===== src/rtl/subword_mem_ctrl_pkg.sv =====
`default_nettype none
// ============================================================================
// Module   : subword_mem_ctrl_pkg
// Purpose  : Shared encodings for the sub-word memory controller: access
//            sizes, response error codes, FSM states and the request check.
// Revision : 1.0 - initial release
// ============================================================================
package subword_mem_ctrl_pkg;

    localparam logic [1:0] SZ_BYTE    = 2'b00;
    localparam logic [1:0] SZ_HALF    = 2'b01;
    localparam logic [1:0] SZ_WORD    = 2'b10;
    localparam logic [1:0] SZ_ILLEGAL = 2'b11;

    localparam logic [1:0] ERR_OK       = 2'b00;
    localparam logic [1:0] ERR_MISALIGN = 2'b01;
    localparam logic [1:0] ERR_TIMEOUT  = 2'b10;
    localparam logic [1:0] ERR_SIZE     = 2'b11;

    typedef logic [1:0] state_t;
    localparam state_t ST_IDLE = 2'd0;
    localparam state_t ST_RD   = 2'd1;
    localparam state_t ST_WR   = 2'd2;
    localparam state_t ST_RESP = 2'd3;

    // Illegal size outranks misalignment; bytes can never be misaligned.
    function automatic logic [1:0] check_request(input logic [1:0] size,
                                                 input logic [1:0] addr_lo);
        logic [1:0] err;
        err = ERR_OK;
        if (size == SZ_ILLEGAL)
            err = ERR_SIZE;
        else if (size == SZ_HALF && addr_lo[0])
            err = ERR_MISALIGN;
        else if (size == SZ_WORD && addr_lo != 2'b00)
            err = ERR_MISALIGN;
        return err;
    endfunction

endpackage
`default_nettype wire


===== src/rtl/subword_mem_ctrl_if.sv =====
`default_nettype none
// ============================================================================
// Module   : subword_mem_ctrl_if / subword_mem_bus_if
// Purpose  : Execute-stage request/response bus and word-addressed memory bus.
//            mem_be exists only when SUBWORD_MEM_BE_EN is defined.
// Revision : 1.0 - initial release
// ============================================================================
interface subword_mem_ctrl_if #(
    parameter int ADDR_W = 32
);
    logic              req_valid;
    logic              req_ready;
    logic              req_store;
    logic [1:0]        req_size;
    logic              req_unsigned;
    logic [ADDR_W-1:0] req_addr;
    logic [31:0]       req_wdata;
    logic              resp_valid;
    logic [31:0]       resp_rdata;
    logic [1:0]        resp_err;

    modport master (
        output req_valid, req_store, req_size, req_unsigned, req_addr, req_wdata,
        input  req_ready, resp_valid, resp_rdata, resp_err
    );

    modport slave (
        input  req_valid, req_store, req_size, req_unsigned, req_addr, req_wdata,
        output req_ready, resp_valid, resp_rdata, resp_err
    );
endinterface

interface subword_mem_bus_if #(
    parameter int ADDR_W = 32
);
    logic              mem_req;
    logic              mem_we;
    logic [ADDR_W-1:0] mem_addr;
    logic [31:0]       mem_wdata;
    logic [31:0]       mem_rdata;
    logic              mem_ack;
`ifdef SUBWORD_MEM_BE_EN
    logic [3:0]        mem_be;
`endif

    modport master (
`ifdef SUBWORD_MEM_BE_EN
        output mem_be,
`endif
        output mem_req, mem_we, mem_addr, mem_wdata,
        input  mem_rdata, mem_ack
    );

    modport slave (
`ifdef SUBWORD_MEM_BE_EN
        input  mem_be,
`endif
        input  mem_req, mem_we, mem_addr, mem_wdata,
        output mem_rdata, mem_ack
    );
endinterface
`default_nettype wire


===== src/rtl/subword_lane_unit.sv =====
`default_nettype none
// ============================================================================
// Module   : subword_lane_unit
// Purpose  : Combinational lane logic: load extraction with sign/zero
//            extension, store lane enables, and either the RMW merge or the
//            replicated store data (SUBWORD_MEM_BE_EN).
// Revision : 1.0 - initial release
// ============================================================================
module subword_lane_unit
    import subword_mem_ctrl_pkg::*;
(
    input  wire logic [1:0]  size,
    input  wire logic [1:0]  lane,
    input  wire logic        is_unsigned,
    input  wire logic [31:0] rdata,
    input  wire logic [31:0] wdata,
    output logic [31:0]      load_data,
`ifdef SUBWORD_MEM_BE_EN
    output logic [31:0]      wdata_repl,
    output logic [3:0]       lane_be
`else
    output logic [31:0]      merge_data
`endif
);

    logic [7:0]  w_byte;
    logic [15:0] w_half;
    logic [31:0] w_repl;
    logic [3:0]  w_be;
    logic [31:0] w_merge;

    always_comb begin
        w_byte = 8'(rdata >> {lane, 3'b000});
        w_half = lane[1] ? rdata[31:16] : rdata[15:0];
        case (size)
            SZ_BYTE: load_data = {{24{~is_unsigned & w_byte[7]}}, w_byte};
            SZ_HALF: load_data = {{16{~is_unsigned & w_half[15]}}, w_half};
            default: load_data = rdata;
        endcase
    end

    always_comb begin
        case (size)
            SZ_BYTE: begin
                w_repl = {4{wdata[7:0]}};
                w_be   = 4'b0001 << lane;
            end
            SZ_HALF: begin
                w_repl = {2{wdata[15:0]}};
                w_be   = lane[1] ? 4'b1100 : 4'b0011;
            end
            default: begin
                w_repl = wdata;
                w_be   = 4'b1111;
            end
        endcase
    end

    // Replicated data under the lane mask is exactly the store lanes in place.
    always_comb begin
        w_merge = rdata;
        for (int i = 0; i < 4; i++) begin
            if (w_be[i])
                w_merge[8*i +: 8] = w_repl[8*i +: 8];
        end
    end

`ifdef SUBWORD_MEM_BE_EN
    assign wdata_repl = w_repl;
    assign lane_be    = w_be;
`else
    assign merge_data = w_merge;
`endif

endmodule
`default_nettype wire


===== src/rtl/subword_mem_ctrl.sv =====
`default_nettype none
// ============================================================================
// Module   : subword_mem_ctrl
// Purpose  : Byte/half/word load-store sequencer for a word-addressed memory;
//            RMW sub-word stores, or byte-enabled writes with SUBWORD_MEM_BE_EN.
// Revision : 1.0 - initial release
// ============================================================================
module subword_mem_ctrl
    import subword_mem_ctrl_pkg::*;
#(
    parameter int ADDR_W         = 32,
    parameter int TIMEOUT_CYCLES = 255
) (
    input  wire logic         clk,
    input  wire logic         rst_n,
    subword_mem_ctrl_if.slave cpu,
    subword_mem_bus_if.master mem
);

    localparam int c_cnt_w = (TIMEOUT_CYCLES < 2) ? 1 : $clog2(TIMEOUT_CYCLES);
    localparam logic [c_cnt_w-1:0] c_cnt_last =
        c_cnt_w'((TIMEOUT_CYCLES > 0) ? TIMEOUT_CYCLES - 1 : 0);

    state_t              r_state;
    logic [1:0]          r_size;
    logic                r_unsigned;
    logic [ADDR_W-1:0]   r_addr;
    logic [31:0]         r_wdata;
    logic [31:0]         r_rdata;
    logic [1:0]          r_err;
    logic [c_cnt_w-1:0]  r_cnt;
`ifndef SUBWORD_MEM_BE_EN
    logic                r_store;
`endif

    logic        w_accept;
    logic [1:0]  w_req_err;
    logic        w_timeout;
    logic [31:0] w_load_data;
`ifdef SUBWORD_MEM_BE_EN
    logic [31:0] w_wdata_repl;
    logic [3:0]  w_lane_be;
`else
    logic [31:0] w_merge_data;
`endif

    assign w_accept  = cpu.req_valid && (r_state == ST_IDLE);
    assign w_req_err = check_request(cpu.req_size, cpu.req_addr[1:0]);
    // Fires on the last waiting cycle so mem_req is high exactly TIMEOUT_CYCLES cycles.
    assign w_timeout = (TIMEOUT_CYCLES != 0) && (r_cnt == c_cnt_last);

    subword_lane_unit u_lane (
        .size        (r_size),
        .lane        (r_addr[1:0]),
        .is_unsigned (r_unsigned),
        .rdata       (mem.mem_rdata),
        .wdata       (r_wdata),
        .load_data   (w_load_data),
`ifdef SUBWORD_MEM_BE_EN
        .wdata_repl  (w_wdata_repl),
        .lane_be     (w_lane_be)
`else
        .merge_data  (w_merge_data)
`endif
    );

    always_ff @(posedge clk or negedge rst_n) begin
        if (!rst_n) begin
            r_state    <= ST_IDLE;
            r_size     <= 2'b00;
            r_unsigned <= 1'b0;
            r_addr     <= '0;
            r_wdata    <= 32'h0;
            r_rdata    <= 32'h0;
            r_err      <= ERR_OK;
            r_cnt      <= '0;
`ifndef SUBWORD_MEM_BE_EN
            r_store    <= 1'b0;
`endif
        end else begin
            case (r_state)
                ST_IDLE: begin
                    if (w_accept) begin
                        r_size     <= cpu.req_size;
                        r_unsigned <= cpu.req_unsigned;
                        r_addr     <= cpu.req_addr;
                        r_wdata    <= cpu.req_wdata;
                        r_cnt      <= '0;
`ifndef SUBWORD_MEM_BE_EN
                        r_store    <= cpu.req_store;
`endif
                        if (w_req_err != ERR_OK) begin
                            r_err   <= w_req_err;
                            r_state <= ST_RESP;
                        end else if (!cpu.req_store)
                            r_state <= ST_RD;
`ifdef SUBWORD_MEM_BE_EN
                        else
                            r_state <= ST_WR;
`else
                        else if (cpu.req_size == SZ_WORD)
                            r_state <= ST_WR;
                        else
                            r_state <= ST_RD;
`endif
                    end
                end
                ST_RD: begin
                    if (mem.mem_ack) begin
                        r_cnt <= '0;
`ifndef SUBWORD_MEM_BE_EN
                        if (r_store) begin
                            r_wdata <= w_merge_data;
                            r_state <= ST_WR;
                        end else
`endif
                        begin
                            r_rdata <= w_load_data;
                            r_state <= ST_RESP;
                        end
                    end else if (w_timeout) begin
                        r_err   <= ERR_TIMEOUT;
                        r_state <= ST_RESP;
                    end else begin
                        r_cnt <= r_cnt + 1'b1;
                    end
                end
                ST_WR: begin
                    if (mem.mem_ack) begin
                        r_state <= ST_RESP;
                    end else if (w_timeout) begin
                        r_err   <= ERR_TIMEOUT;
                        r_state <= ST_RESP;
                    end else begin
                        r_cnt <= r_cnt + 1'b1;
                    end
                end
                ST_RESP: begin
                    r_rdata <= 32'h0;
                    r_err   <= ERR_OK;
                    r_state <= ST_IDLE;
                end
                default: r_state <= ST_IDLE;
            endcase
        end
    end

    assign cpu.req_ready  = (r_state == ST_IDLE);
    assign cpu.resp_valid = (r_state == ST_RESP);
    assign cpu.resp_rdata = r_rdata;
    assign cpu.resp_err   = r_err;

    assign mem.mem_req  = (r_state == ST_RD) || (r_state == ST_WR);
    assign mem.mem_we   = (r_state == ST_WR);
    assign mem.mem_addr = {r_addr[ADDR_W-1:2], 2'b00};
`ifdef SUBWORD_MEM_BE_EN
    assign mem.mem_wdata = (r_state == ST_WR) ? w_wdata_repl : 32'h0;
    assign mem.mem_be    = (r_state == ST_WR) ? w_lane_be : 4'b0000;
`else
    assign mem.mem_wdata = (r_state == ST_WR) ? r_wdata : 32'h0;
`endif

endmodule
`default_nettype wire


===== src/flat_wrapper.sv =====
// flat-port wrapper written by rule: the top's interface ports become plain ports
module subword_mem_ctrl_flat import subword_mem_ctrl_pkg::*;
#(
    parameter int ADDR_W         = 32,
    parameter int TIMEOUT_CYCLES = 255
)
  (clk, rst_n, cpu_req_valid, cpu_req_store, cpu_req_size, cpu_req_unsigned, cpu_req_addr, cpu_req_wdata, cpu_req_ready, cpu_resp_valid, cpu_resp_rdata, cpu_resp_err, mem_mem_req, mem_mem_we, mem_mem_addr, mem_mem_wdata, mem_mem_rdata, mem_mem_ack);
  subword_mem_ctrl_if #(.ADDR_W(ADDR_W)) cpu_i ();
  subword_mem_bus_if #(.ADDR_W(ADDR_W)) mem_i ();
  input  wire logic clk;
  input  wire logic rst_n;
  input wire logic [$bits(cpu_i.req_valid)-1:0] cpu_req_valid;
  input wire logic [$bits(cpu_i.req_store)-1:0] cpu_req_store;
  input wire logic [$bits(cpu_i.req_size)-1:0] cpu_req_size;
  input wire logic [$bits(cpu_i.req_unsigned)-1:0] cpu_req_unsigned;
  input wire logic [$bits(cpu_i.req_addr)-1:0] cpu_req_addr;
  input wire logic [$bits(cpu_i.req_wdata)-1:0] cpu_req_wdata;
  output wire logic [$bits(cpu_i.req_ready)-1:0] cpu_req_ready;
  output wire logic [$bits(cpu_i.resp_valid)-1:0] cpu_resp_valid;
  output wire logic [$bits(cpu_i.resp_rdata)-1:0] cpu_resp_rdata;
  output wire logic [$bits(cpu_i.resp_err)-1:0] cpu_resp_err;
  output wire logic [$bits(mem_i.mem_req)-1:0] mem_mem_req;
  output wire logic [$bits(mem_i.mem_we)-1:0] mem_mem_we;
  output wire logic [$bits(mem_i.mem_addr)-1:0] mem_mem_addr;
  output wire logic [$bits(mem_i.mem_wdata)-1:0] mem_mem_wdata;
  input wire logic [$bits(mem_i.mem_rdata)-1:0] mem_mem_rdata;
  input wire logic [$bits(mem_i.mem_ack)-1:0] mem_mem_ack;
  assign cpu_i.req_valid = cpu_req_valid;
  assign cpu_i.req_store = cpu_req_store;
  assign cpu_i.req_size = cpu_req_size;
  assign cpu_i.req_unsigned = cpu_req_unsigned;
  assign cpu_i.req_addr = cpu_req_addr;
  assign cpu_i.req_wdata = cpu_req_wdata;
  assign cpu_req_ready = cpu_i.req_ready;
  assign cpu_resp_valid = cpu_i.resp_valid;
  assign cpu_resp_rdata = cpu_i.resp_rdata;
  assign cpu_resp_err = cpu_i.resp_err;
  assign mem_mem_req = mem_i.mem_req;
  assign mem_mem_we = mem_i.mem_we;
  assign mem_mem_addr = mem_i.mem_addr;
  assign mem_mem_wdata = mem_i.mem_wdata;
  assign mem_i.mem_rdata = mem_mem_rdata;
  assign mem_i.mem_ack = mem_mem_ack;
  subword_mem_ctrl #(.ADDR_W(ADDR_W), .TIMEOUT_CYCLES(TIMEOUT_CYCLES)) u_core (.clk(clk), .rst_n(rst_n), .cpu(cpu_i), .mem(mem_i));
endmodule

===== config.mk =====
export PLATFORM = ihp-sg13g2
export DESIGN_NAME = subword_mem_ctrl_flat
export DESIGN_NICKNAME = d
export VERILOG_FILES = /design/src/rtl/subword_mem_ctrl_pkg.sv /design/src/rtl/subword_mem_ctrl_if.sv /design/src/rtl/subword_lane_unit.sv /design/src/rtl/subword_mem_ctrl.sv /design/src/flat_wrapper.sv
export SDC_FILE = /design/constraint.sdc
export NUM_CORES = 1
export LEC_CHECK = 0
export BUFFER_PORTS_ARGS = -buffer_cell sg13g2_buf_2
export CAP_MARGIN = 5
export CORE_MARGIN = 20
export CORE_UTILIZATION = 30
export DETAILED_ROUTE_END_ITERATION = 10
export GPL_ROUTABILITY_DRIVEN = 1
export PLACE_DENSITY_LB_ADDON = 0.05
export SYNTH_ARGS = -nofsm -noshare
export SYNTH_HDL_FRONTEND = slang
export SYNTH_SLANG_ARGS = --single-unit
export TNS_END_PERCENT = 50

===== constraint.sdc =====
create_clock -name clk -period 1.48 [get_ports clk]
set_input_delay 0.444 -clock clk [delete_from_list [all_inputs] [get_ports clk]]
set_output_delay 0.444 -clock clk [all_outputs]
set_load 0.02 [all_outputs]

===== ihp-sg13g2_excerpts/config.mk =====
# Excerpt of ihp-sg13g2/config.mk
# The design's config.mk overrides what is set with ?=.
export DONT_USE_CELLS += \
sg13g2_lgcp_1 \
sg13g2_sighold \
sg13g2_slgcp_1 \
sg13g2_dfrbp_2
export IO_PLACER_V ?= Metal2
export IO_PLACER_H ?= Metal3
export MIN_ROUTING_LAYER    ?= Metal2
export MAX_ROUTING_LAYER    ?= Metal5

===== ihp-sg13g2_excerpts/tech.lef =====
# Excerpt of ihp-sg13g2/lef/sg13g2_tech.lef
LAYER Metal2
  TYPE ROUTING ;
  DIRECTION VERTICAL ;
  PITCH 0.48 ;
  WIDTH 0.20 ;
END Metal2
LAYER Metal3
  TYPE ROUTING ;
  DIRECTION HORIZONTAL ;
  PITCH 0.42 ;
  WIDTH 0.20 ;
END Metal3
LAYER Metal4
  TYPE ROUTING ;
  DIRECTION VERTICAL ;
  PITCH 0.48 ;
  WIDTH 0.20 ;
END Metal4
LAYER Metal5
  TYPE ROUTING ;
  DIRECTION HORIZONTAL ;
  PITCH 0.42 ;
  WIDTH 0.20 ;
END Metal5
# Excerpt of ihp-sg13g2/lef/sg13g2_stdcell.lef
SITE CoreSite
  CLASS CORE ;
  SIZE 0.48 BY 3.78 ;
END CoreSite

===== ihp-sg13g2_excerpts/setRC.tcl =====
# Excerpt of ihp-sg13g2/setRC.tcl
# Resistance in kohm and capacitance in pF, per um of wire. Final timing uses extracted values instead.
set_layer_rc -layer Metal2 -resistance 2.53519E-03 -capacitance 1.69121E-04
set_layer_rc -layer Metal3 -resistance 1.54329E-03 -capacitance 1.82832E-04
set_layer_rc -layer Metal4 -resistance 6.31424E-04 -capacitance 1.66454E-04
set_layer_rc -layer Metal5 -resistance 6.84051E-04 -capacitance 8.57431E-05
set_wire_rc -signal -resistance 2.07259E-03 -capacitance 1.73072E-04
set_wire_rc -clock -resistance 2.48603E-03 -capacitance 1.44812E-04

===== ihp-sg13g2_excerpts/cells.lib =====
/* Parts of the Liberty data used for synthesis and timing (excerpt, values as in the source). It
   holds, for a selection of cell families, the type with the most instances after synthesis (run
   1). Some cells of the worst setup path after synthesis (run 1) are included. Delay tables are
   given for some arcs of that path, cut to the rows and columns near its slews and loads. Of an
   arc's conditions, only those that set its delay on the path are kept. The other tables are
   samples, cut to their first index points. Everything else is left out. */
/* ihp-sg13g2/lib/sg13g2_stdcell_typ_1p20V_25C.lib */
library (sg13g2_stdcell_typ_1p20V_25C) {
  delay_model : table_lookup;
  capacitive_load_unit (1,pf);
  leakage_power_unit : "1pW";
  time_unit : "1ns";
  voltage_unit : "1V";
  input_threshold_pct_fall : 50;
  input_threshold_pct_rise : 50;
  nom_temperature : 25;
  nom_voltage : 1.2;
  output_threshold_pct_fall : 50;
  output_threshold_pct_rise : 50;
  slew_lower_threshold_pct_fall : 20;
  slew_lower_threshold_pct_rise : 20;
  slew_upper_threshold_pct_fall : 80;
  slew_upper_threshold_pct_rise : 80;
  operating_conditions (sg13g2_stdcell_typ_1p20V_25C) {
    process : 1;
    temperature : 25;
    voltage : 1.2;
  }
  lu_table_template (TIMING_DELAY_7x7ds1) {
    variable_1 : input_net_transition;
    variable_2 : total_output_net_capacitance;
  }
  power_lut_template (passive_POWER_7x1ds1) {
    variable_1 : input_transition_time;
  }
  cell (sg13g2_a21oi_2) {
    area : 14.5152;
    pin (Y) {
      direction : "output";
      function : "!((A1*A2)+B1)";
      timing () {
        related_pin : "B1";
        timing_sense : negative_unate;
        timing_type : combinational;
        when : "(A1 * !A2)";
        cell_rise (TIMING_DELAY_7x7ds1) {
          index_1 ("0.0186, 0.0966");
          index_2 ("0.001, 0.0468");
          values ( \
            "0.0401992, 0.177198", \
            "0.0660543, 0.212434" \
          );
        }
      }
    }
    pin (A1) {
      direction : "input";
      capacitance : 0.00581304;
    }
    pin (A2) {
      direction : "input";
      capacitance : 0.00608028;
    }
    pin (B1) {
      direction : "input";
      capacitance : 0.00564011;
    }
  }
  cell (sg13g2_buf_1) {
    area : 7.2576;
    cell_leakage_power : 110.317;
    pin (X) {
      direction : "output";
      function : "A";
    }
    pin (A) {
      direction : "input";
      capacitance : 0.00226339;
    }
  }
  cell (sg13g2_buf_4) {
    area : 14.5152;
    pin (X) {
      direction : "output";
      function : "A";
      timing () {
        related_pin : "A";
        timing_sense : positive_unate;
        timing_type : combinational;
        cell_rise (TIMING_DELAY_7x7ds1) {
          index_1 ("0.0186, 0.0966");
          index_2 ("0.001, 0.0936");
          values ( \
            "0.0708627, 0.146472", \
            "0.112562, 0.189354" \
          );
        }
      }
    }
    pin (A) {
      direction : "input";
      capacitance : 0.00370215;
    }
  }
  cell (sg13g2_buf_8) {
    area : 23.5872;
    pin (X) {
      direction : "output";
      function : "A";
      timing () {
        related_pin : "A";
        timing_sense : positive_unate;
        timing_type : combinational;
        cell_rise (TIMING_DELAY_7x7ds1) {
          index_1 ("0.0186, 0.0966");
          index_2 ("0.001, 0.1872");
          values ( \
            "0.0558704, 0.128711", \
            "0.0936785, 0.167695" \
          );
        }
      }
    }
    pin (A) {
      direction : "input";
      capacitance : 0.00856578;
    }
  }
  cell (sg13g2_dfrbpq_1) {
    area : 48.9888;
    cell_leakage_power : 510.516;
    pin (Q) {
      direction : "output";
      function : "IQ";
    }
    pin (CLK) {
      direction : "input";
      capacitance : 0.00276968;
      internal_power () {
        rise_power (passive_POWER_7x1ds1) {
          index_1 ("0.0186, 0.0966");
          values ( \
            "0.0110468, 0.0106605" \
          );
        }
      }
    }
    pin (D) {
      direction : "input";
      capacitance : 0.00141962;
    }
    pin (RESET_B) {
      direction : "input";
      capacitance : 0.00508666;
    }
    ff (IQ,IQN) {
      clear : "RESET_B'";
      clocked_on : "CLK";
      next_state : "D";
    }
  }
  cell (sg13g2_mux2_1) {
    area : 18.144;
    cell_leakage_power : 246.339;
    pin (X) {
      direction : "output";
      function : "(!S*A0)+(S*A1)";
      timing () {
        related_pin : "S";
        timing_sense : negative_unate;
        timing_type : combinational;
        when : "(A0 * !A1)";
        cell_fall (TIMING_DELAY_7x7ds1) {
          index_1 ("0.0186, 0.0966, 0.174");
          index_2 ("0.001, 0.0234");
          values ( \
            "0.138607, 0.204684", \
            "0.171992, 0.237997", \
            "0.193266, 0.259153" \
          );
        }
      }
    }
    pin (A0) {
      direction : "input";
      capacitance : 0.00278055;
    }
    pin (A1) {
      direction : "input";
      capacitance : 0.00288461;
    }
    pin (S) {
      direction : "input";
      capacitance : 0.00505031;
    }
  }
  cell (sg13g2_nand2_1) {
    area : 7.2576;
    cell_leakage_power : 81.2456;
    pin (Y) {
      direction : "output";
      function : "!(A*B)";
    }
    pin (A) {
      direction : "input";
      capacitance : 0.00288593;
    }
    pin (B) {
      direction : "input";
      capacitance : 0.00297812;
    }
  }
  cell (sg13g2_nor2b_1) {
    area : 9.072;
    pin (Y) {
      direction : "output";
      function : "!(A+!B_N)";
      timing () {
        related_pin : "B_N";
        timing_sense : positive_unate;
        timing_type : combinational;
        cell_rise (TIMING_DELAY_7x7ds1) {
          index_1 ("0.0186, 0.0966");
          index_2 ("0.001, 0.0234");
          values ( \
            "0.0718906, 0.203199", \
            "0.105429, 0.236985" \
          );
        }
      }
    }
    pin (A) {
      direction : "input";
      capacitance : 0.00292348;
    }
    pin (B_N) {
      direction : "input";
      capacitance : 0.00226593;
    }
  }
  cell (sg13g2_or2_1) {
    area : 9.072;
    pin (X) {
      direction : "output";
      function : "(A+B)";
      timing () {
        related_pin : "B";
        timing_sense : positive_unate;
        timing_type : combinational;
        cell_fall (TIMING_DELAY_7x7ds1) {
          index_1 ("0.0186, 0.0966, 0.174");
          index_2 ("0.001, 0.0234");
          values ( \
            "0.0860163, 0.150795", \
            "0.117977, 0.183621", \
            "0.140645, 0.207804" \
          );
        }
      }
    }
    pin (A) {
      direction : "input";
      capacitance : 0.00246875;
    }
    pin (B) {
      direction : "input";
      capacitance : 0.00229712;
    }
  }
}

; ---- Yosys cells after proc, flatten, opt, wreduce, memory -nomap -nowiden
; Cells that the tools add are included.
[classes]
shift = 2
add_sub_neg = 1
n_eq_ne = 21
n_reduce_logical = 20
muxes = 39
bitwise = 3
[op_table]
columns = op, n
row1 = $pmux 32 s2, 4
row2 = $mux 32, 6
row3 = $mux 8, 8
row4 = $shr 32x5->8, 1
row5 = $mux 2, 13
row6 = $pmux 8 s3, 1
row7 = $mux 16, 1
row8 = $reduce_and 5->1, 3
row9 = $ne 2x2->1 const B, 5
row10 = $add 8x1->8 const B, 1
row11 = $eq 2x2->1 const B, 4
row12 = $eq 8x8->1 const B, 1
row13 = $ne 2x1->1 const B, 4
row14 = $ne 4x4->1 const B, 2
row15 = $pmux 2 s4, 1
row16 = $pmux 4 s2, 1
row17 = $reduce_bool 2->1, 4
row18 = $eq 2x1->1 const B, 3
row19 = $ne 3x3->1 const B, 2
row20 = $pmux 2 s3, 1
row21 = $reduce_and 3->1, 2
row22 = $reduce_and 6->1, 1
row23 = $logic_not 2->1, 2
row24 = $mux 4, 1
row25 = 10 further kinds, 14
[word_totals]
input_bits = 104
output_inout_bits = 102
reg_bits = 112

; ---- Logic depth before layout (Yosys ltp)
; Gate-level depths: netlist (run 1).
[logic_depth]
word_depth = 9
mapped_depth = 8
ltp_nobuf = 6

; ---- Hierarchy
; From an unflattened synthesis (run 1), not the netlist that was laid out.
[hier_totals]
hier_cells = 677
hier_area_um2 = 12078.3
[modules_own_cells]
columns = mod, seq_area_each_um2, area_per_inst_um2, instances, cells_each
row1 = subword_mem_ctrl, 5486.7, 9596.9, 1, 449
row2 = subword_lane_unit, 0.0, 2481.5, 1, 228

; ---- Worst setup path after synthesis (run 1)
; No wires, ideal clock.
[synth_timing]
path_kind = input to register
startpoint = input cpu_req_valid
endpoint = register u_core.r_wdata[10]
stages = 8
slack_ns = 0.190
arrival_ns = 1.168
t_required_ns = 1.358
path_cell_list = buf_8 > nor2b_1 > a21oi_1 > or2_1 > buf_4 > a21oi_2 > buf_4 > mux2_1
[synth_between]
elab_chain_len = 3
[synth_lines]
columns = item, line
row1 = from (decl), flat_wrapper.sv:12  ; input wire logic [$bits(cpu_i.req_valid)-1:0] cpu_req_valid;
row2 = $logic_and 1x1->1, subword_mem_ctrl.sv:47  ; assign w_accept = cpu.req_valid && (r_state == ST_IDLE);
row3 = $ne 2x1->1 (no source line), -
row4 = $reduce_and 6->1 (no source line), -
row5 = to (signal assigned), subword_mem_ctrl.sv:87  ; r_wdata <= cpu.req_wdata;
row6 = to (signal assigned), subword_mem_ctrl.sv:113  ; r_wdata <= w_merge_data;
row7 = to (decl), subword_mem_ctrl.sv:28  ; logic [31:0] r_wdata;
; Every way passes these cells.
; A chain may end at the register's enable or synchronous reset.

; ---- Worst setup path after layout (run 1)
[layout_timing]
startpoint = register u_core.r_state[0]
endpoint = output mem_mem_wdata[27]
[layout_between]
elab_chain_len = 2
[layout_lines]
columns = item, line
row1 = from (decl), subword_mem_ctrl.sv:24  ; state_t r_state;
row2 = from (signal assigned), subword_mem_ctrl.sv:69  ; r_state <= ST_IDLE;
row3 = from (signal assigned), subword_mem_ctrl.sv:94  ; r_state <= ST_RESP;
row4 = from (signal assigned), subword_mem_ctrl.sv:96  ; r_state <= ST_RD;
row5 = $eq 2x2->1, subword_mem_ctrl.sv:160  ; assign mem.mem_wdata = (r_state == ST_WR) ? r_wdata : 32'h0;
row6 = $mux 32, subword_mem_ctrl.sv:160
row7 = to (decl), flat_wrapper.sv:25  ; output wire logic [$bits(mem_i.mem_wdata)-1:0] mem_mem_wdata;
; Every way passes these cells.

; ---- Use of the excerpt's cells after synthesis (run 1)
[synth_cells_by_type]
columns = cell, n, area_um2
row1 = dfrbpq_1, 112, 5486.7
row2 = mux2_1, 110, 1995.8
row3 = nand2_1, 53, 384.7
row4 = buf_1, 45, 326.6
row5 = nor2b_1, 15, 136.1
row6 = buf_4, 10, 145.2
row7 = buf_8, 6, 141.5
row8 = or2_1, 5, 45.4
row9 = a21oi_2, 1, 14.5
row10 = types not in the excerpt (26), 284, 2718.2
row11 = total, 641, 11394.7

; ---- Cell delays on the worst setup path before layout (run 1)
; No wires, ideal clock.
[synth_launch]
path_kind = input to register
port_arrival_ns = 0.4440
[synth_path_arcs]
columns = cell, pins, edge_in_out, in_slew_ns, output_load_pF, arc_delay_ns
row1 = buf_8, A -> X, rise -> rise, 0.0000, 0.0195, 0.0540
row2 = nor2b_1, B_N -> Y, rise -> rise, 0.0224, 0.0061, 0.1034
row3 = a21oi_1, B1 -> Y, rise -> fall, 0.0695, 0.0051, 0.0489
row4 = or2_1, B -> X, fall -> fall, 0.0550, 0.0036, 0.1083
row5 = buf_4, A -> X, fall -> fall, 0.0302, 0.0215, 0.0823
row6 = a21oi_2, B1 -> Y, fall -> rise, 0.0317, 0.0039, 0.0532
row7 = buf_4, A -> X, rise -> rise, 0.0442, 0.0408, 0.1172
row8 = mux2_1, S -> X, rise -> fall, 0.0576, 0.0014, 0.1566
[synth_path_end]
arrival_ns = 1.1679
t_required_ns = 1.3582
slack_ns = 0.1904

==> results of run 1 <==
-- metal layers --
metal	share of wire, %	wire, µm	vias to the layer above	global-route usage (%)
Metal1	-	-	2759	-
Metal2	51	16700	2628	18.5
Metal3	48	15700	97	13.2
Metal4	1.7	576	0	0.159
Metal5	0	0	-	0
-- flip-flops by register name (all words and copies together) (netlist names) --
signal and cells:
u_core.r_wdata 32, u_core.r_addr 32, u_core.r_store 1, u_core.cpu.resp_rdata 32, u_core.r_size 2, u_core.cpu.resp_err 2
u_core.r_cnt 8, u_core.r_unsigned 1, u_core.r_state 2
-- cell type report --
class / instances / area (µm²)
fillers: 2303 / 22100
clock buffers: 17 / 749
flip-flops and latches: 112 / 5490
repair buffers: 301 / 3230
inverters: 18 / 111
multi-input cells: 427 / 5030
tie cells: 2 / 14.5
-- synthesized netlist by cell type (all sizes together), types with 11 or more instances --
master  instances  share of area (%)
buf            83                7.1
a22oi          41                3.9
inv            18               0.91
a21oi          23                1.9
o21ai          40                3.2
dfrbpq        112                 48
nand2          54                3.5
nor2b          17                1.4
mux2          110                 18
nor2           32                2.2
and2           40                3.2
nand3          11               0.88
-- power by group through the flow --
stage	combinational (mW)	sequential [mW]	clock [mW]
3_5_place_dp	6.01	6.57	0
2_1_floorplan	4.07	6.48	0
4_1_cts	6.09	6.54	2.56
5_1_grt	7.13	6.64	2.67
3_3_place_gp	5.98	6.55	0
6_report	6.59	6.52	2.52
-- worst max path at each step --
stage / from / to / slack [ns]
after floorplan: cpu_req_valid / u_core.r_wdata[10]$_DFFE_PN0P_ / 0.19
after global placement: cpu_req_valid / u_core.r_wdata[18]$_DFFE_PN0P_ / 0.11
after detailed placement: cpu_req_valid / u_core.r_wdata[20]$_DFFE_PN0P_ / 0.06
after CTS: u_core.r_state[0]$_DFFE_PN0P_ / mem_mem_wdata[21] / -0.03
after global routing: u_core.r_state[0]$_DFFE_PN0P_ / mem_mem_wdata[27] / -0.06
final: u_core.r_state[0]$_DFFE_PN0P_ / mem_mem_wdata[27] / 0.01
-- cell families after synthesis --
logic type / synth area share, %
other cells: 0.0637
mux: 17.5
compound gates: 11.4
buf+inv: 8.04
flops: 48.2
simple gates: 14.5
xor+xnor: 0.382
-- repair_timing --
action,CTS,global route
gates resized for setup,9,53
setup buffers,0,6
pin swaps,0,2
endpoints found under the hold margin,0,0
endpoints found under the setup margin,28,36
hold buffers,0,0
-- tightest hold or removal path: cells and delay by family, from the launching register on --
kind             cells  cell delay (ns)
AO/OA/AOI/OAI        1             0.04
flip-flops           1             0.18
AND/OR/NAND/NOR      1             0.04
==> flow_summary.yaml, run 1 <==
clock_network:
  clkSlewWorstSetupHoldPaths_ns: 0.03
  clockBufferDepth: 2
  cts_made_buffers: 17
  root_buffer: "buf_8"
  ctsHtreeMaxLevel: 4
  cts_sinks: 112
  cts_tree: "done"
  clk_latency_ns: 0.30
finish:
  instances_no_fill: 877
  final_common_cell: "buf_2"
  fin_nets: 983
  flow.area_growth_from_synthesis_pct: 28.3
  final_cell_mix: "buf_2, dfrbpq_1, mux2_1, nand2_1, buf_1"
  final_util_pct: 39.8
  final_cell_area_mm2: 0.0146
  diodes: 0
  drive_above_1_share_pct: 33.3
power:
  switchingPower_mw: 4.72
  power_mw: 15.6
  ir_drop_mv: 14.2
  pwr-share-comb_pct: 42.2
  powerDensity_mw_per_mm2: 1070
  p_sw_share_pct: 30.2
  cellLeakagePower_nw: 1490
  clockPowerShare_pct: 16.1
  seq_power_share_pct: 41.7
  p_int_mw: 10.9
sta:
  clock_skew_ns: 0.00333
  drv_slew: 0
  finalCriticalPeriod_ns: 1.47
  hold_viol: 0
  worst_pin_slew_ns: 0.351
  drv_fanout: 1
  tns_ns: 0
  slew_headroom_pct: 86.0
  setup_viol: 0
  setup_slack_ns: 0.0121
  fmax_mhz: 681
  min_period_over_period_pct: 99.2
  rsz0062_at_grt: "yes"
  whs_ns: 0.288
place:
  io_buffers: 203
  place_ws_ns: 0.0646
  dp.cells: 854
  routabilityCongestion: 0.561
  dp_hpwl_um: 27400
  dpl-instance-area_mm2: 0.0133
worst_hold_path:
  hold_class: "flop to flop"
  whs_endpoint: "u_core.r_wdata[19]$_DFFE_PN0P_"
  min-delay-start: "u_core.r_wdata[19]$_DFFE_PN0P_"
  min_path_cells: 2
die:
  fp-row-count: 50
  die_w_um: 235
  core_area_mm2: 0.0367
  fp.dieH_um: 235
  start_util_pct: 31.0
  die_area_mm2: 0.0552
  taps: 0
  io-pin-count: 206
global_routing:
  grt.total_usage_pct: 7.82
  grt_start_max_net_pins: 17
  antenna_found_initial: 0
  grt_pass1_vias: 5998
  grt_pass1_wl_um: 46800
  grt_overflow: 0
critical_path:
  crit_top_cell: "buf_8"
  cp_slowest_stage_delay_ns: 0.19
  cp_num_buf_inv: 3
  critical-path-slowest-cell: "dfrbpq_2"
  crit_type: "flop to output pin"
  arrival_ns: 1.02
  crit_family: "buffers and inverters"
  reg2reg_to: "u_core.r_wdata[29]$_DFFE_PN0P_"
  worst-path-stages: 5
  worst-r2r-cell-count: 7
  worstPathCellList: "nand2b_2, buf_8, buf_4, nor2_2, buf_8"
  cp_max_fo: 8
  crit_path_start_kind: "flop"
  timing.rr.start: "u_core.r_state[1]$_DFFE_PN0P_"
  cp.required_ns: 1.04
  critPathCaptureType: "output pin"
  reg2reg_slack_ns: 0.14
detailed_routing:
  wl_per_cell_um: 37.7
  vias: 5484
  vias_per_cell: 6.25
  firstDrtPassIters: 4
  ant_nets: 0
  drt-total-wl_um: 33100
  drc: 0
  drt_iter0_drc: 223
outcome:
  violations: "fanout limit"
  status: "complete, but fails checks"
synthesis:
  yosysUniqueCellTypes: 35
  syn-instance-count: 641
  syn_area_per_cell_um2: 17.8
  synth_ff_type: "dfrbpq_1"
  synth-seq-cells: 112
  yosysWarnings: 1
  seq_area_frac_synth_pct: 48.2
  syn_area_mm2: 0.0114
job:
  cap_violations: 0
(Power assumes the default switching activity.)
==> inputs of run 2 (changes only) <==
Settings changed: CORE_ASPECT_RATIO set to 0.6.
==> flow_summary.yaml, run 2 (synthesized netlist as in run 1, its figures left out) <==
critical_path:
  cp_max_fo: 8
  timing.rr.start: "u_core.r_state[0]$_DFFE_PN0P_"
  reg2reg_slack_ns: 0.13
  cp.required_ns: 1.04
  crit_type: "flop to output pin"
  critPathCaptureType: "output pin"
  reg2reg_to: "u_core.cpu.resp_rdata[23]$_DFFE_PN0P_"
  crit_path_start_kind: "flop"
  worst-r2r-cell-count: 6
  arrival_ns: 1.01
finish:
  final_cell_mix: "buf_2, mux2_1, dfrbpq_1, buf_1, nand2_1"
  multiInputGateArea_mm2: 0.00500
  diodes: 0
  fin_nets: 981
  nFillCells: 2382
  final_cell_area_mm2: 0.0144
  final_util_pct: 38.8
  instances_no_fill: 875
  drive_above_1_share_pct: 31.9
  regArea_mm2: 0.00549
  flow.area_growth_from_synthesis_pct: 26.1
  final_common_cell: "buf_2"
outcome:
  status: "complete, but fails checks"
  violations: "fanout limit"
job:
  cap_violations: 0
die:
  core_area_mm2: 0.0370
  die_area_mm2: 0.0557
  taps: 0
  die_w_um: 292
  io-pin-count: 206
  start_util_pct: 30.8
  fp-row-count: 39
  fp.dieH_um: 191
global_routing:
  grt_start_max_net_pins: 17
  grt_pass1_vias: 6026
  grt_pass1_wl_um: 47900
  grt_overflow: 0
  antenna_found_initial: 0
  grt.total_usage_pct: 7.87
sta:
  finalCriticalPeriod_ns: 1.45
  hold_viol: 0
  slew_headroom_pct: 87.4
  setup_viol: 0
  drv_slew: 0
  rsz0062_at_grt: "yes"
  worst_pin_slew_ns: 0.315
  fmax_mhz: 690
  drv_fanout: 1
  tns_ns: 0
  clock_skew_ns: 0.00341
  min_period_over_period_pct: 98.0
  whs_ns: 0.287
clock_network:
  cts_tree: "done"
  root_buffer: "buf_8"
  hold_buffers: 0
  ctsHtreeMaxLevel: 4
  clkSlewWorstSetupHoldPaths_ns: 0.03
  cts_sinks: 112
  clockBufferDepth: 2
  clk_latency_ns: 0.30
  cts_made_buffers: 17
detailed_routing:
  vias: 5245
  drc: 0
  firstDrtPassIters: 4
  wl_per_cell_um: 38.2
  drt_iter0_drc: 163
  vias_per_cell: 5.99
  ant_nets: 0
  drt-total-wl_um: 33400
power:
  cellLeakagePower_nw: 1500
  ir_drop_mv: 17.6
  powerDensity_mw_per_mm2: 1070
place:
  dp_hpwl_um: 28300
  io_buffers: 203
  routabilityCongestion: 0.558
  dp.cells: 855
  dpl-instance-area_mm2: 0.0133
worst_hold_path:
  hold_class: "flop to flop"
  whs_endpoint: "u_core.cpu.resp_rdata[13]$_DFFE_PN0P_"
  min-delay-start: "u_core.cpu.resp_rdata[13]$_DFFE_PN0P_"
  min_path_cells: 2
-- run 2: worst max-delay path by stage --
stage          slack [ns]                        endpoint  cells past startpoint                           from
4_1_cts            -0.002                mem_mem_wdata[8]                      5  u_core.r_state[0]$_DFFE_PN0P_
2_1_floorplan        0.19  u_core.r_wdata[10]$_DFFE_PN0P_                      8                  cpu_req_valid
3_5_place_dp         0.04  u_core.r_wdata[17]$_DFFE_PN0P_                      8                  cpu_req_valid
3_3_place_gp         0.05  u_core.r_wdata[21]$_DFFE_PN0P_                      8                  cpu_req_valid
5_1_grt             -0.07               mem_mem_wdata[17]                      5  u_core.r_state[0]$_DFFE_PN0P_
6_report             0.03                mem_mem_wdata[3]                      5  u_core.r_state[0]$_DFFE_PN0P_
-- run 2: area by class of cell --
class	instances	share of cell area, %
timing repair buffer	299	21.0
clock buffer	17	5.21
multi-input combinational	427	34.8
tie	2	0.101
inverter	18	0.719
sequential	112	38.2
-- run 2: critical path: stages, from the launching register on --
cell	delay [ns]
dfrbpq_2	0.19
nand2b_2	0.14
inv_4	0.08
buf_8	0.09
and2_1	0.11
buf_8	0.09
-- run 2: timing repair --
action / CTS / global route
gates resized for setup: 15 / 19
endpoints found under the hold margin: 0 / 0
endpoints found under the setup margin: 33 / 41
setup buffers: 3 / 0
pin swaps: 0 / 1
-- run 2: per-layer routing --
metal	part of all wire [%]	GRT usage [%]	routed length [µm]	vias to the layer above
Metal2	47	16.3	15600	2429
Metal4	0.43	0	143	0
Metal5	0	0	0	-
Metal3	53	15.2	17700	44
Metal1	-	-	-	2772
-- run 2: report_power, final --
group | switching [mW] | internal, mW | total (mW)
clock network | 0.883 | 1.62 | 2.50
logic | 3.10 | 3.16 | 6.25
registers | 0.627 | 5.95 | 6.57
-- run 2: through the flow --
step / power [mW] / worst slack [ns]
CTS: 15.3 / -0.00221
floorplan: 10.5 / 0.190
global placement: 12.6 / 0.0486
finish: 15.3 / 0.0302
detailed placement: 12.6 / 0.0402
global route: 16.2 / -0.0663
==> inputs of run 3 (changes only) <==
Settings changed: RECOVER_POWER set to 100.
==> flow_summary.yaml, run 3 (synthesized netlist as in run 1, its figures left out) <==
global_routing:
  grt_overflow: 0
  grt_pass1_wl_um: 47900
  grt.total_usage_pct: 7.87
  grt_start_max_net_pins: 17
  antenna_found_initial: 0
  grt_pass1_vias: 6026
critical_path:
  cp_max_fo: 8
  reg2reg_slack_ns: 0.14
  cp.required_ns: 1.04
  crit_path_start_kind: "flop"
  reg2reg_to: "u_core.cpu.resp_rdata[20]$_DFFE_PN0P_"
  worst-r2r-cell-count: 6
  timing.rr.start: "u_core.r_state[0]$_DFFE_PN0P_"
  crit_type: "flop to output pin"
  arrival_ns: 1.00
  critPathCaptureType: "output pin"
sta:
  rsz0062_at_grt: "yes"
  drv_fanout: 1
  drv_slew: 0
  worst_pin_slew_ns: 0.315
  setup_viol: 0
  min_period_over_period_pct: 97.7
  clock_skew_ns: 0.00297
  tns_ns: 0
  fmax_mhz: 691
  slew_headroom_pct: 87.4
  finalCriticalPeriod_ns: 1.45
  hold_viol: 0
die:
  core_area_mm2: 0.0370
  fp-row-count: 39
  start_util_pct: 30.8
  die_area_mm2: 0.0557
  taps: 0
  fp.dieH_um: 191
  io-pin-count: 206
  die_w_um: 292
clock_network:
  clkSlewWorstSetupHoldPaths_ns: 0.03
  clk_latency_ns: 0.30
  ctsHtreeMaxLevel: 4
  cts_tree: "done"
  clockBufferDepth: 2
  root_buffer: "buf_8"
  cts_sinks: 112
  hold_buffers: 0
  cts_made_buffers: 17
detailed_routing:
  firstDrtPassIters: 4
  drt_iter0_drc: 149
  drc: 0
  wl_per_cell_um: 38.2
  ant_nets: 0
  vias: 5251
  drt-total-wl_um: 33400
  vias_per_cell: 6.00
finish:
  nFillCells: 2391
  instances_no_fill: 875
  final_cell_mix: "buf_2, mux2_1, dfrbpq_1, buf_1, nand2_1"
  drive_above_1_share_pct: 30.6
  final_common_cell: "buf_2"
  fin_nets: 981
  flow.area_growth_from_synthesis_pct: 25.7
  final_util_pct: 38.7
  diodes: 0
worst_hold_path:
  hold_class: "flop to flop"
  min-delay-start: "u_core.cpu.resp_rdata[13]$_DFFE_PN0P_"
  min_path_cells: 2
  whs_endpoint: "u_core.cpu.resp_rdata[13]$_DFFE_PN0P_"
power:
  powerDensity_mw_per_mm2: 1070
  cellLeakagePower_nw: 1500
  ir_drop_mv: 17.6
place:
  routabilityCongestion: 0.558
  dp_hpwl_um: 28300
  dp.cells: 855
  io_buffers: 203
outcome:
  violations: "fanout limit"
  status: "complete, but fails checks"
job:
  cap_violations: 0
## run 3: how the worst max path moves through the flow
stage	start	end	slack (ns)	cells past startpoint
final	u_core.r_state[0]$_DFFE_PN0P_	mem_mem_wdata[3]	0.03	5
after global routing	u_core.r_state[0]$_DFFE_PN0P_	mem_mem_wdata[17]	-0.07	5
after CTS	u_core.r_state[0]$_DFFE_PN0P_	mem_mem_wdata[8]	-0.002	5
after detailed placement	cpu_req_valid	u_core.r_wdata[17]$_DFFE_PN0P_	0.04	8
after global placement	cpu_req_valid	u_core.r_wdata[21]$_DFFE_PN0P_	0.05	8
after floorplan	cpu_req_valid	u_core.r_wdata[10]$_DFFE_PN0P_	0.19	8
## run 3: report_power, final
| part | total [mW] | switching, mW | internal (mW) |
|---|---|---|---|
| registers | 6.57 | 0.621 | 5.95 |
| clock network | 2.50 | 0.883 | 1.62 |
| logic | 6.24 | 3.09 | 3.15 |
| total | 15.3 | 4.59 | 10.7 |
## run 3: critical path, stage by stage, from the launching register on
cell and delay (ns):
dfrbpq_2 0.19, nand2b_2 0.13, inv_4 0.08, buf_8 0.09, and2_1 0.11, buf_8 0.09
## run 3: timing repair
action                     in CTS  in global routing
gates resized for setup        15                 19
setup buffers                   3                  0
setup endpoints to repair      33                 41
pin swaps                       0                  1
## run 3: metal layers
layer	routed length [µm]	global-route usage [%]	vias up
Metal1	-	-	2771
Metal2	15600	16.3	2435
Metal3	17700	15.2	43
Metal4	163	0	2
Metal5	4	0	-
## run 3: through the flow
stage               total power [mW]  hold slack (ns)  setup WS [ns]  instance area (µm²)
detailed placement              12.6            0.278         0.0402                13300
CTS                             15.3            0.288       -0.00221                14200
global route                    16.1            0.302        -0.0663                14300
floorplan                       10.5            0.262          0.190                11400
finish                          15.3            0.287         0.0335                14300
global placement                12.6            0.281         0.0486                13300
## run 3: layout make-up
type	count	area, µm²	share of cell area, %
repair buffers	299	2970	20.7
inverters	18	103	0.722
flip-flops and latches	112	5490	38.3
tie cells	2	14.5	0.101
clock buffers	17	749	5.23
multi-input cells	427	5000	34.9
